===== src/rtl/if_fetch_sequencer.sv =====
// Instruction-fetch front end: PC/nPC pair, IF/ID pipeline register and a fetch counter.
// Implements SPARC delayed control transfer, where a taken CTI redirects after its delay slot.
module if_fetch_sequencer #(
   parameter int unsigned ADDR_W   = 8,
   parameter logic [31:0] NOP_WORD = 32'h0100_0000
) (
   input  logic              Clk,
   input  logic              R,
   input  logic              LE,
   output logic [ADDR_W-1:0] imem_addr,
   input  logic [31:0]       imem_data,
   input  logic              redirect,
   input  logic [ADDR_W-1:0] target,
   input  logic              annul,
   output logic [ADDR_W-1:0] pc,
   output logic [ADDR_W-1:0] npc,
   output logic [31:0]       ifid_instr,
   output logic [ADDR_W-1:0] ifid_pc,
   output logic              ifid_valid,
   output logic [15:0]       fetch_count
);

   logic [ADDR_W-1:0] pc_q, pc_d;
   logic [ADDR_W-1:0] npc_q, npc_d;
   logic [31:0]       ifid_instr_q, ifid_instr_d;
   logic [ADDR_W-1:0] ifid_pc_q, ifid_pc_d;
   logic              ifid_valid_q, ifid_valid_d;
   logic [15:0]       fetch_count_q, fetch_count_d;
   logic [ADDR_W-1:0] target_aligned;

   assign target_aligned = {target[ADDR_W-1:2], 2'b00};

   always_comb begin
      pc_d          = pc_q;
      npc_d         = npc_q;
      ifid_instr_d  = ifid_instr_q;
      ifid_pc_d     = ifid_pc_q;
      ifid_valid_d  = ifid_valid_q;
      fetch_count_d = fetch_count_q;
      if (LE) begin
         // The slot at pc is always consumed; annul only turns it into a bubble.
         pc_d      = redirect ? target_aligned : npc_q;
         npc_d     = pc_d + ADDR_W'(4);
         ifid_pc_d = pc_q;
         if (annul) begin
            ifid_instr_d = NOP_WORD;
            ifid_valid_d = 1'b0;
         end else begin
            ifid_instr_d = imem_data;
            ifid_valid_d = 1'b1;
            if (fetch_count_q != 16'hFFFF) begin
               fetch_count_d = fetch_count_q + 16'd1;
            end
         end
      end
   end

   always_ff @(posedge Clk or negedge R) begin
      if (!R) begin
         pc_q          <= '0;
         npc_q         <= ADDR_W'(4);
         ifid_instr_q  <= NOP_WORD;
         ifid_pc_q     <= '0;
         ifid_valid_q  <= 1'b0;
         fetch_count_q <= '0;
      end else begin
         pc_q          <= pc_d;
         npc_q         <= npc_d;
         ifid_instr_q  <= ifid_instr_d;
         ifid_pc_q     <= ifid_pc_d;
         ifid_valid_q  <= ifid_valid_d;
         fetch_count_q <= fetch_count_d;
      end
   end

   assign imem_addr   = pc_q;
   assign pc          = pc_q;
   assign npc         = npc_q;
   assign ifid_instr  = ifid_instr_q;
   assign ifid_pc     = ifid_pc_q;
   assign ifid_valid  = ifid_valid_q;
   assign fetch_count = fetch_count_q;

endmodule


===== config.mk =====
export PLATFORM = ihp-sg13g2
export DESIGN_NAME = if_fetch_sequencer
export DESIGN_NICKNAME = d
export VERILOG_FILES = /design/src/rtl/if_fetch_sequencer.sv
export SDC_FILE = /design/constraint.sdc
export NUM_CORES = 1
export LEC_CHECK = 0
export BUFFER_PORTS_ARGS = -buffer_cell sg13g2_buf_2
export CORE_ASPECT_RATIO = 0.9
export CORE_UTILIZATION = 45
export CTS_BUF_LIST = sg13g2_buf_4 sg13g2_buf_8 sg13g2_buf_16
export CTS_CLUSTER_DIAMETER = 60
export CTS_CLUSTER_SIZE = 4
export DETAILED_ROUTE_END_ITERATION = 8
export GPL_TIMING_DRIVEN = 0
export PLACE_DENSITY = 0.85
export SYNTH_ARGS = -nofsm -noshare
export SYNTH_HDL_FRONTEND = slang
export SYNTH_SLANG_ARGS = --single-unit

===== constraint.sdc =====
create_clock -name Clk -period 1 [get_ports Clk]
set_input_delay 0.05 -clock Clk [delete_from_list [all_inputs] [get_ports Clk]]
set_output_delay 0.05 -clock Clk [all_outputs]
set_load 0.02 [all_outputs]

[Yosys cells after proc, flatten, opt, wreduce, memory -nomap -nowiden]
Cells that the tools add are included.
Word-level totals
  register bits after elaboration: 73
  bits of input ports: 45
Operators by class
  bitwise gates (word level): 1
  multiplexer cells: 3
  reductions and logical operators: 1
  eq/ne operators: 1
  $add $sub $neg: 2
Operators with widths (number)
  $mux W32: 1
  $add A16 B1 Y16 const B: 1
  $ne A16 B16 Y1 const B: 1
  $add A8 B3 Y8 const B: 1
  $mux W8: 1
  $reduce_and A3 Y1: 1
  $mux W1: 1
  $not A1 Y1: 1

[Logic depth before layout (Yosys ltp)]
Gate-level depths: netlist of run 1.
  depth after elaboration: 2
  depth in mapped cells: 7
  mapped depth without buffers: 5

[Worst setup path after synthesis of run 1]
Ideal clock, no wire load.
  path kind: flip-flop to flip-flop
  start point: register fetch_count_q[6], in the netlist fetch_count[6]
  end point: register fetch_count_q[13], in the netlist fetch_count[13]
  arrival: 1005 ps
  setup time: 125 ps
  required time: 875 ps
  stages on the path, launching flop included: 6
  path buffers: 0
  slack: -130 ps
  path through: dfrbpq_1 -> nand4_1 -> or4_1 -> nor2_2 -> nand3_1 -> xnor2_1
Between the ends
  word-level cells in the longest chain between the ends: 2
  elaborated cells on any way between the ends: 3
  those cells by class: add/sub (1); eq/ne (1); reduce/logical (1)
RTL lines
  start, declared: RTL line 28  | logic [15:0] fetch_count_q, fetch_count_d;
  start signal, assigned: RTL line 72  | fetch_count_q <= fetch_count_d;
  branches (longest 2 deep; another with $add A16 B1 Y16)
Parallel ways; which one is timed is not known.
A chain may end at the register's enable or synchronous reset.

[Final worst setup path of run 1]
  start point: register fetch_count_q[6], in the netlist fetch_count[6]
  end point: register fetch_count_q[0], in the netlist fetch_count[0]
Between the ends
  word-level cells in the longest chain between the ends: 2
RTL lines
  $ne A16 B16 Y1: RTL line 51  | if (fetch_count_q != 16'hFFFF) begin
  $reduce_and A3 Y1 (no line)
Every way passes these cells.

==> flow_summary.json, run 1 <==
{
  "io-pin-count": 126,
  "worst_skew_pair.late_latency_ns": 0.46,
  "fin_ws_ns": -0.123,
  "total_grt_usage_pct": 9.00,
  "tightestPinTransition_ns": 0.328,
  "ws_path_type": "register to register",
  "post_synth_inst_count": 293,
  "drt-initial-drc-count": 202,
  "nWellTaps": 0,
  "syn_to_final_growth_pct": 57.9,
  "ant_nets": 0,
  "syn-cell-area_mm2": 0.00567,
  "timing.final.crit_period_ns": 1.12,
  "dominant_combinational_cell_family_by_area_after_synthesis": "simple AND/OR/NAND/NOR gates",
  "die_area_mm2": 0.0217,
  "worstHoldPathType": "primary input to register",
  "metal3_length_um": 5690,
  "violated_checks": "fanout limit, setup timing",
  "grt_overflow_total": 0,
  "pin_count_of_the_biggest_net_entering_global_routing": 17,
  "highest-signal-layer": "Metal4",
  "setup-violations-final": 8,
  "postSynthAreaPerCell_um2": 19.4,
  "fin_util_pct": 74.3,
  "ys_seq_elements": 67,
  "hold_violations": 0,
  "final_net_count": 586,
  "cp_top_family": "simple AND/OR/NAND/NOR gates",
  "drv_fanout": 1,
  "ir_worst_vdd_v": 0.0104,
  "vias": 3002,
  "die_w_um": 153,
  "placement.io_buffers": 114,
  "antenna_cells_inserted": 0,
  "min_path_cells": 5,
  "synth-simple-area-share_pct": 16.2,
  "placed_cells": 436,
  "cp_bufs_invs": 3,
  "cts_root_buf": "sg13g2_buf_4",
  "worst_setup_path_end_kind": "register",
  "reg2regPathDepth": 8,
  "worst_path_max_delay_cell": "sg13g2_dfrbpq_2",
  "max-slew-margin-rel_pct": 86.9,
  "antenna_found_initial": 0,
  "max_cap_viol_count": 0,
  "route.detailed.wl_per_inst_um": 26.4,
  "place_congestion": 0.516,
  "outcome": "finished, violations left",
  "worst_ep_required_time_ns": 1.33,
  "cts_sinks": 67,
  "critical_path_cell_count": 8,
  "synth_warnings": 1,
  "drive_above_1_share_pct": 30.1,
  "library_cell_occupying_the_most_area_in_the_post_synthesis_netlist": "sg13g2_dfrbpq_1",
  "grt_pass1_vias": 3034,
  "clock_tree_buf_depth": 2,
  "hpwl_um": 9880,
  "fin_skew_ns": 0.00949,
  "timing.final.crit_share_pct": 112,
  "h_tree_lvl_count": 4,
  "starting_density_of_the_core_pct": 47.1,
  "synth_xor_xnor_area_share_pct": 2.30,
  "clock_tree_from_tritoncts": "done",
  "netlist_top_cells_area": "sg13g2_dfrbpq_1 (58%), sg13g2_mux2_1 (12%), sg13g2_nor2b_1 (5.8%)",
  "p_leak_uw": 0.282,
  "synth_seq_area_share_pct": 57.9,
  "cts.clk_slew.worst_paths_ns": 0.03,
  "yosysTopAreaCellShare_pct": 57.9,
  "netlist-cell-type-count": 27,
  "fmax_mhz": 891,
  "fraction_of_the_mapped_netlist_area_in_compound_gates_pct": 6.49,
  "post-route-drc-count": 0,
  "rsz0062_at_grt": "yes",
  "final_number_of_max_transition_violations": 0,
  "grt_pass1_wl_um": 21800,
  "cells_traversed_along_the_worst_timing_path": "nand4_1, buf_2, buf_1, buf_2, nor4_2, nor2b_1, nor2_1, nor2_1",
  "post_synthesis_mux_area_share_pct": 12.5,
  "layout.filler_cells": 500,
  "die_y_um": 142,
  "whs_ns": 0.0121,
  "dr.pass1.iters": 4,
  "timing.critical_path.slowest_cell_delay_ns": 0.19,
  "routed_wirelength_um": 14600,
  "power.density_mw_per_mm2": 1030,
  "cp.arrival_ns": 1.46,
  "cts_inserted_buffers": 17,
  "crit_fanout": 3,
  "route.metal4.wl_um": 364,
  "metal2_length_um": 8580,
  "stdcell_count": 554,
  "core_area_mm2": 0.0121,
  "placementRows": 27,
  "drt-vias-per-instance": 5.42,
  "worst_setup_path_start_kind": "register"
}
-- report_power, final --
group / internal [uW] / total, uW / switching (uW)
Combinational: 685 / 1420 / 738
Sequential: 4090 / 4290 / 200
Clock: 2490 / 3490 / 999
-- kinds of logic after synthesis --
| logic type | count (synthesis) |
|---|---|
| and+or+nand+nor | 104 |
| DFF | 67 |
| muxes | 39 |
| AOI/OAI and AO/OA | 37 |
| buffers and inverters | 36 |
| xor gates and xnor gates | 9 |
| other | 1 |
-- layout by cell type (no fill, tap or decap), drive strengths merged --
cell type / instances
and4: 3
tielo: 8
xor2: 6
nand3: 7
nor4: 1
o21ai: 5
nand2: 9
nor2: 29
a21oi: 21
inv: 24
dlygate4sd3: 53
mux2: 39
nor3: 6
a21o: 5
nor2b: 36
nand4: 4
or4: 1
and2: 4
xnor2: 3
buf: 213
dfrbpq: 67
a221oi: 1
a22oi: 5
nand3b: 2
nand2b: 2
-- worst paths after layout --
check | startpoint | end | slack [ns]
worst max register to register | fetch_count[6] | fetch_count[0] | -0.12
worst min register to register | fetch_count[10] | fetch_count[10] | 0.30
max in group asynchronous | R | fetch_count[3] | 0.10
worst max-delay path | fetch_count[6] | fetch_count[0] | -0.12
worst min-delay path | LE | npc[6] | 0.01
min in group asynchronous | R | fetch_count[2] | 0.31
-- cell usage after synthesis (all sizes together) --
cell and n:
o21ai 5, or4 1, nand4 4, and2 4, nor4 1, a221oi 1
inv 9, a21o 5, dfrbpq 67, mux2 39, xnor2 3, nand3b 2
tielo 1, xor2 6, nand2 9, nor3 6, a22oi 5, buf 27
nand2b 2, and4 3, a21oi 21, nand3 7, nor2b 36, nor2 29
-- stage by stage --
| step | setup TNS [ns] | area, um2 | setup slack, ns | total power, uW |
|---|---|---|---|---|
| floorplan | -0.0285 | 5750 | -0.0285 | 4930 |
| global placement | -7.23 | 6780 | -0.122 | 5420 |
| detailed placement | -4.58 | 6940 | -0.150 | 5500 |
| CTS | -0.0597 | 8760 | -0.0310 | 9160 |
| global route | -1.45 | 8960 | -0.176 | 9520 |
| finish | -0.693 | 8960 | -0.123 | 9200 |
-- state kept, by name, indices dropped and copies added (netlist names) --
register     count
npc              6
imem_addr        6
ifid_valid       1
ifid_pc          6
ifid_instr      32
fetch_count     16
-- per-layer routing --
layer,vias up,GRT usage (%)
Metal2,1396,25.3
Metal4,0,0
Metal5,-,0
Metal1,1538,-
Metal3,68,12.4
-- final cells by class --
cell class	count	area [um2]	share of cell area, %
timing repair buffer	222	2300	25.7
sequential	67	3310	37.0
tie	8	58.1	0.648
clock inverter	15	81.6	0.911
inverter	9	49.0	0.547
multi-input combinational	189	2190	24.4
buffer	27	227	2.53
clock buffer	17	740	8.26
-- repair_timing --
action / 4_1_cts / 5_1_grt
pin swaps: 8 / 21
resized for setup: 5 / 17
hold buffers: 53 / 0
setup endpoints to repair: 16 / 23
setup buffers: 14 / 19
endpoints found under the hold margin: 52 / 0
-- worst min-delay path: stages --
cell and delay, ns:
sg13g2_buf_2 0.07, sg13g2_and4_1 0.15, sg13g2_a22oi_1 0.08, sg13g2_o21ai_1 0.05
sg13g2_a21oi_1 0.03
(Power assumes the default switching activity.)
==> run 2: changes to the inputs <==
--- a/config.mk
+++ b/config.mk
@@ -14,6 +14,7 @@
 export DETAILED_ROUTE_END_ITERATION = 8
 export GPL_TIMING_DRIVEN = 0
 export PLACE_DENSITY = 0.85
+export SETUP_SLACK_MARGIN = 0.15
 export SYNTH_ARGS = -nofsm -noshare
 export SYNTH_HDL_FRONTEND = slang
 export SYNTH_SLANG_ARGS = --single-unit
==> flow_summary.json, run 2 (same netlist as run 1, synthesis figures left out) <==
{
  "outcome": "finished, violations left",
  "violated_checks": "fanout limit, setup timing",
  "pin_count_of_the_biggest_net_entering_global_routing": 17,
  "layout_common_cells": "sg13g2_buf_1 (77), sg13g2_buf_2 (75), sg13g2_buf_8 (58), sg13g2_dlygate4sd3_1 (50), sg13g2_dfrbpq_2 (49)",
  "worstHoldPathType": "primary input to register",
  "max_cap_viol_count": 0,
  "largest_reg_flops": 32,
  "layout.cells.most_common": "sg13g2_buf_1",
  "ant_nets": 0,
  "cts.clk_slew.worst_paths_ns": 0.04,
  "switching_share_pct": 22.1,
  "core_area_mm2": 0.0121,
  "post-route-drc-count": 0,
  "die_area_mm2": 0.0217,
  "dr.pass1.iters": 5,
  "placed_area_mm2": 0.00698,
  "h_tree_lvl_count": 4,
  "total_grt_usage_pct": 9.87,
  "cts_root_buf": "sg13g2_buf_4",
  "top_usage_layer": "Metal2",
  "starting_density_of_the_core_pct": 47.1,
  "power_uw": 10500,
  "final_net_count": 614,
  "clock_tree_from_tritoncts": "done",
  "comb_power_share_pct": 24.2,
  "grtUsagemetal3_pct": 13.9,
  "hold_violations": 0,
  "layout.filler_cells": 312,
  "timing.final.crit_share_pct": 110,
  "route.detailed.wl_per_inst_um": 31.5,
  "io-pin-count": 126,
  "p_leak_uw": 0.242,
  "routed_wirelength_um": 18300,
  "placement.io_buffers": 114,
  "syn_to_final_growth_pct": 87.4,
  "p_int_uw": 8180,
  "antenna_found_initial": 0,
  "place_congestion": 0.519,
  "grt_pass1_vias": 3238,
  "hpwl_um": 9890,
  "final_non_filler_cell_area_mm2": 0.0106,
  "grt_overflow_total": 0,
  "ir_worst_vdd_v": 0.0140,
  "worst_r2r_startpoint": "fetch_count[0]",
  "worst_skew_pair.late_latency_ns": 0.46,
  "critPathLaunch": "fetch_count[0]",
  "cts_inserted_buffers": 17,
  "antenna_cells_inserted": 0,
  "die_w_um": 153,
  "setup-violations-final": 15,
  "multi_input_comb_area_mm2": 0.00226,
  "worst_ep_required_time_ns": 1.33,
  "place_ws_ns": -0.197,
  "vias": 3340,
  "fin_skew_ns": 0.00964,
  "tightestPinTransition_ns": 0.332,
  "rsz0062_at_grt": "yes",
  "ws_path_type": "register to register",
  "hp-start": "redirect",
  "die_y_um": 142,
  "drv_fanout": 1,
  "worst_setup_path_start_kind": "register",
  "worst_setup_path_end_kind": "register",
  "power.density_mw_per_mm2": 987,
  "fmax_mhz": 911,
  "drt-initial-drc-count": 332,
  "placed_cells": 436,
  "timing.final.crit_period_ns": 1.10,
  "ff_latch_area_mm2": 0.00337,
  "cp.arrival_ns": 1.43,
  "stdcell_count": 582,
  "share_clk_of_total_power_pct": 34.0,
  "crit_fanout": 5,
  "cts_sinks": 67,
  "max-slew-margin-rel_pct": 86.7,
  "fin_ws_ns": -0.0983,
  "nWellTaps": 0,
  "drt-vias-per-instance": 5.74,
  "switchingPower_uw": 2320,
  "sequentialPowerShare_pct": 41.8,
  "grt_pass1_wl_um": 23900,
  "placementRows": 27,
  "gr-usage-metal2_pct": 27.4,
  "drive_above_1_share_pct": 42.4,
  "clock_tree_buf_depth": 2,
  "final_number_of_max_transition_violations": 0,
  "grt_util_metal4_pct": 0
}
-- run 2: worst max-delay path, cell delays in order (launching register included) --
cell and delay, ns:
sg13g2_dfrbpq_2 0.21, sg13g2_nand3b_1 0.09, sg13g2_buf_4 0.11, sg13g2_or4_1 0.23
sg13g2_nor2_2 0.10, sg13g2_nand3_1 0.11, sg13g2_xnor2_1 0.13
-- run 2: layout make-up --
cell class                      instances  share of cell area, %
Buffer                                 27                   2.92
Clock buffer                           17                   6.96
Clock inverter                         15                  0.768
Inverter                                9                  0.529
Multi-Input combinational cell        189                   21.2
Sequential cell                        67                   31.7
Tie cell                                8                  0.546
Timing Repair Buffer                  250                   35.4
-- run 2: worst paths after layout --
kind	endpoint	slack, ns	cells past startpoint
worst max-delay path	fetch_count[13]	-0.1	6
worst min-delay path	npc[7]	0.04	5
worst max register to register	fetch_count[13]	-0.1	6
worst min register to register	ifid_pc[6]	0.32	1
max in group asynchronous	fetch_count[3]	0.19	5
min in group asynchronous	ifid_instr[24]	0.17	3
-- run 2: timing repair --
action,4_1_cts,5_1_grt
endpoints found under the hold margin,49,0
pin swaps,28,23
setup buffers,48,15
setup endpoints to repair,42,73
hold buffers,51,0
resized for setup,70,111
-- run 2: stage by stage --
step / utilization [%] / hold WS [ns] / setup TNS [ns]
after CTS: 78.6 / 0.00786 / -0.0373
after global routing: 88.2 / 0.0330 / -1.51
after detailed placement: 57.9 / 0.245 / -7.02
final: 88.2 / 0.0413 / -0.602
after global placement: 56.6 / 0.229 / -7.28
after floorplan: - / 0.147 / -0.0136
-- run 2: per-layer routing --
| layer | up-vias | wire [um] |
|---|---|---|
| Metal2 | 1587 | 10600 |
| Metal3 | 162 | 6820 |
| Metal5 | - | 6 |
| Metal1 | 1589 | - |
| Metal4 | 2 | 904 |
-- run 2: power groups by stage --
| stage | clock (uW) | sequential, uW | combinational [uW] |
|---|---|---|---|
| after floorplan | 0 | 4480 | 462 |
| after global placement | 0 | 4310 | 1130 |
| after detailed placement | 0 | 4320 | 1190 |
| after CTS | 3530 | 4280 | 1750 |
| after global routing | 3720 | 4410 | 2670 |
| final | 3570 | 4390 | 2540 |
==> run 3: changes to the inputs <==
--- a/config.mk
+++ b/config.mk
@@ -6,14 +6,15 @@
 export NUM_CORES = 1
 export LEC_CHECK = 0
 export BUFFER_PORTS_ARGS = -buffer_cell sg13g2_buf_2
-export CORE_ASPECT_RATIO = 0.9
-export CORE_UTILIZATION = 45
+export CELL_PAD_IN_SITES_DETAIL_PLACEMENT = 0
+export CELL_PAD_IN_SITES_GLOBAL_PLACEMENT = 1
+export CORE_UTILIZATION = 36
 export CTS_BUF_LIST = sg13g2_buf_4 sg13g2_buf_8 sg13g2_buf_16
 export CTS_CLUSTER_DIAMETER = 60
 export CTS_CLUSTER_SIZE = 4
 export DETAILED_ROUTE_END_ITERATION = 8
 export GPL_TIMING_DRIVEN = 0
-export PLACE_DENSITY = 0.85
+export PLACE_DENSITY = 0.86
 export SETUP_SLACK_MARGIN = 0.15
 export SYNTH_ARGS = -nofsm -noshare
 export SYNTH_HDL_FRONTEND = slang
==> flow_summary.json, run 3 (same netlist as run 1, synthesis figures left out) <==
{
  "outcome": "finished, violations left",
  "violated_checks": "fanout limit, setup timing",
  "cts_root_buf": "sg13g2_buf_4",
  "die_y_um": 161,
  "placementRows": 32,
  "route.metal4.wl_um": 276,
  "max_cap_viol_count": 0,
  "switching_share_pct": 20.7,
  "worst_setup_path_start_kind": "register",
  "place_congestion": 0.512,
  "starting_density_of_the_core_pct": 37.4,
  "whs_ns": 0.0475,
  "drt-vias-per-instance": 5.29,
  "io-pin-count": 126,
  "cts_sinks": 67,
  "p_int_uw": 8080,
  "tightestPinTransition_ns": 0.325,
  "vias": 3097,
  "power_uw": 10200,
  "rsz0062_at_grt": "yes",
  "routed_wirelength_um": 16200,
  "hpwl_um": 9850,
  "clock_tree_from_tritoncts": "done",
  "final_non_filler_cell_area_mm2": 0.0105,
  "final_number_of_max_transition_violations": 0,
  "die_w_um": 161,
  "grt_overflow_total": 0,
  "metal2_length_um": 9980,
  "placement.io_buffers": 114,
  "max-slew-margin-rel_pct": 87.0,
  "comb_power_share_pct": 23.0,
  "setup-violations-final": 5,
  "sequentialPowerShare_pct": 42.8,
  "switchingPower_uw": 2110,
  "timing.final.crit_share_pct": 105,
  "post-route-drc-count": 0,
  "ws_path_type": "register to register",
  "clock_tree_buf_depth": 2,
  "antenna_cells_inserted": 0,
  "ir_worst_vdd_v": 0.0221,
  "grt_pass1_wl_um": 22100,
  "regToRegSetupSlack_ns": -0.05,
  "crit_fanout": 5,
  "worst_setup_path_end_kind": "register",
  "fmax_mhz": 956,
  "drv_fanout": 1,
  "largest_reg_flops": 32,
  "total_grt_usage_pct": 7.62,
  "dr.pass1.iters": 4,
  "route.detailed.wl_per_inst_um": 27.7,
  "h_tree_lvl_count": 4,
  "syn_to_final_growth_pct": 84.8,
  "drive_above_1_share_pct": 39.8,
  "layout_common_cells": "sg13g2_buf_1 (84), sg13g2_buf_2 (71), sg13g2_buf_8 (62), sg13g2_dfrbpq_2 (53), sg13g2_dlygate4sd3_1 (52)",
  "worst_skew_pair.late_latency_ns": 0.46,
  "hold_violations": 0,
  "worstHoldPathType": "primary input to asynchronous set/reset pin",
  "cp.arrival_ns": 1.38,
  "p_leak_uw": 0.428,
  "cts_inserted_buffers": 17,
  "metal3_length_um": 5940,
  "final_net_count": 617,
  "core_area_mm2": 0.0152,
  "nWellTaps": 0,
  "ant_nets": 0,
  "worst_ep_required_time_ns": 1.33,
  "layout.filler_cells": 634,
  "grt_pass1_vias": 3153,
  "stdcell_count": 585,
  "die_area_mm2": 0.0258,
  "fin_ws_ns": -0.0464,
  "placed_area_mm2": 0.00699,
  "timing.final.crit_period_ns": 1.05,
  "fin_util_pct": 69.2,
  "antenna_found_initial": 0,
  "share_clk_of_total_power_pct": 34.2,
  "placed_cells": 437,
  "layout.cells.most_common": "sg13g2_buf_1",
  "cts.clk_slew.worst_paths_ns": 0.04,
  "drt-initial-drc-count": 184,
  "pin_count_of_the_biggest_net_entering_global_routing": 17,
  "fin_skew_ns": 0.00644,
  "power.density_mw_per_mm2": 972
}
run 3: cell types whose count changed in the layout (fill, tap and decap cells not counted), sizes merged:
cell and change:
buf +2, dlygate4sd3 +2, dlygate4sd2 -1
run 3: through the flow:
step	worst slack [ns]	setup TNS, ns
global placement	-0.160	-9.83
finish	-0.0464	-0.120
global route	-0.135	-0.641
floorplan	-0.0136	-0.0136
CTS	-0.00722	-0.00722
detailed placement	-0.163	-5.56
run 3: worst paths after layout:
kind	from	cells after the start	to
hold reg to reg	fetch_count[10]	1	fetch_count[10]
setup reg to reg	fetch_count[0]	6	fetch_count[13]
hold / removal	R	3	ifid_pc[2]
setup / recovery	fetch_count[0]	6	fetch_count[13]
min in group Clk	annul	6	fetch_count[4]
max in group asynchronous	R	5	fetch_count[4]
run 3: layout make-up:
cell class | count | area [um2] | area share, %
tie cells | 8 | 58.1 | 0.554
repair buffers | 253 | 3710 | 35.3
multi-input cells | 189 | 2200 | 21.0
plain buffers | 27 | 267 | 2.54
clock inverters | 15 | 81.6 | 0.779
flip-flops and latches | 67 | 3380 | 32.2
inverters | 9 | 54.4 | 0.519
clock buffers | 17 | 740 | 7.06
run 3: timing repair:
item,4_1_cts,5_1_grt
hold buffers,52,0
setup buffers,40,24
endpoints found under the hold margin,47,0
resized for setup,63,101
endpoints found under the setup margin,41,79
gates cloned,0,0
pin swaps,22,21
run 3: power groups by stage:
stage          combinational [uW]  sequential, uW  clock [uW]
3_3_place_gp                 1140            4310           0
3_5_place_dp                 1180            4320           0
6_report                     2340            4360        3490
5_1_grt                      2480            4390        3690
4_1_cts                      1800            4280        3540
2_1_floorplan                 462            4480           0
run 3: worst max-delay path, cell delays in order (launching register included):
cell and delay [ns]:
sg13g2_dfrbpq_2 0.19, sg13g2_nand3b_1 0.09, sg13g2_buf_4 0.10, sg13g2_or4_1 0.24, sg13g2_nor2_2 0.08, sg13g2_nand3_1 0.12, sg13g2_xnor2_1 0.11
run 3: per-layer routing:
layer   vias up  track usage, %  part of all wire [%]
Metal1     1596               -                     -
Metal2     1441            21.0                    62
Metal3       60            10.7                    37
Metal4        0               0                   1.7
Metal5        -               0                     0
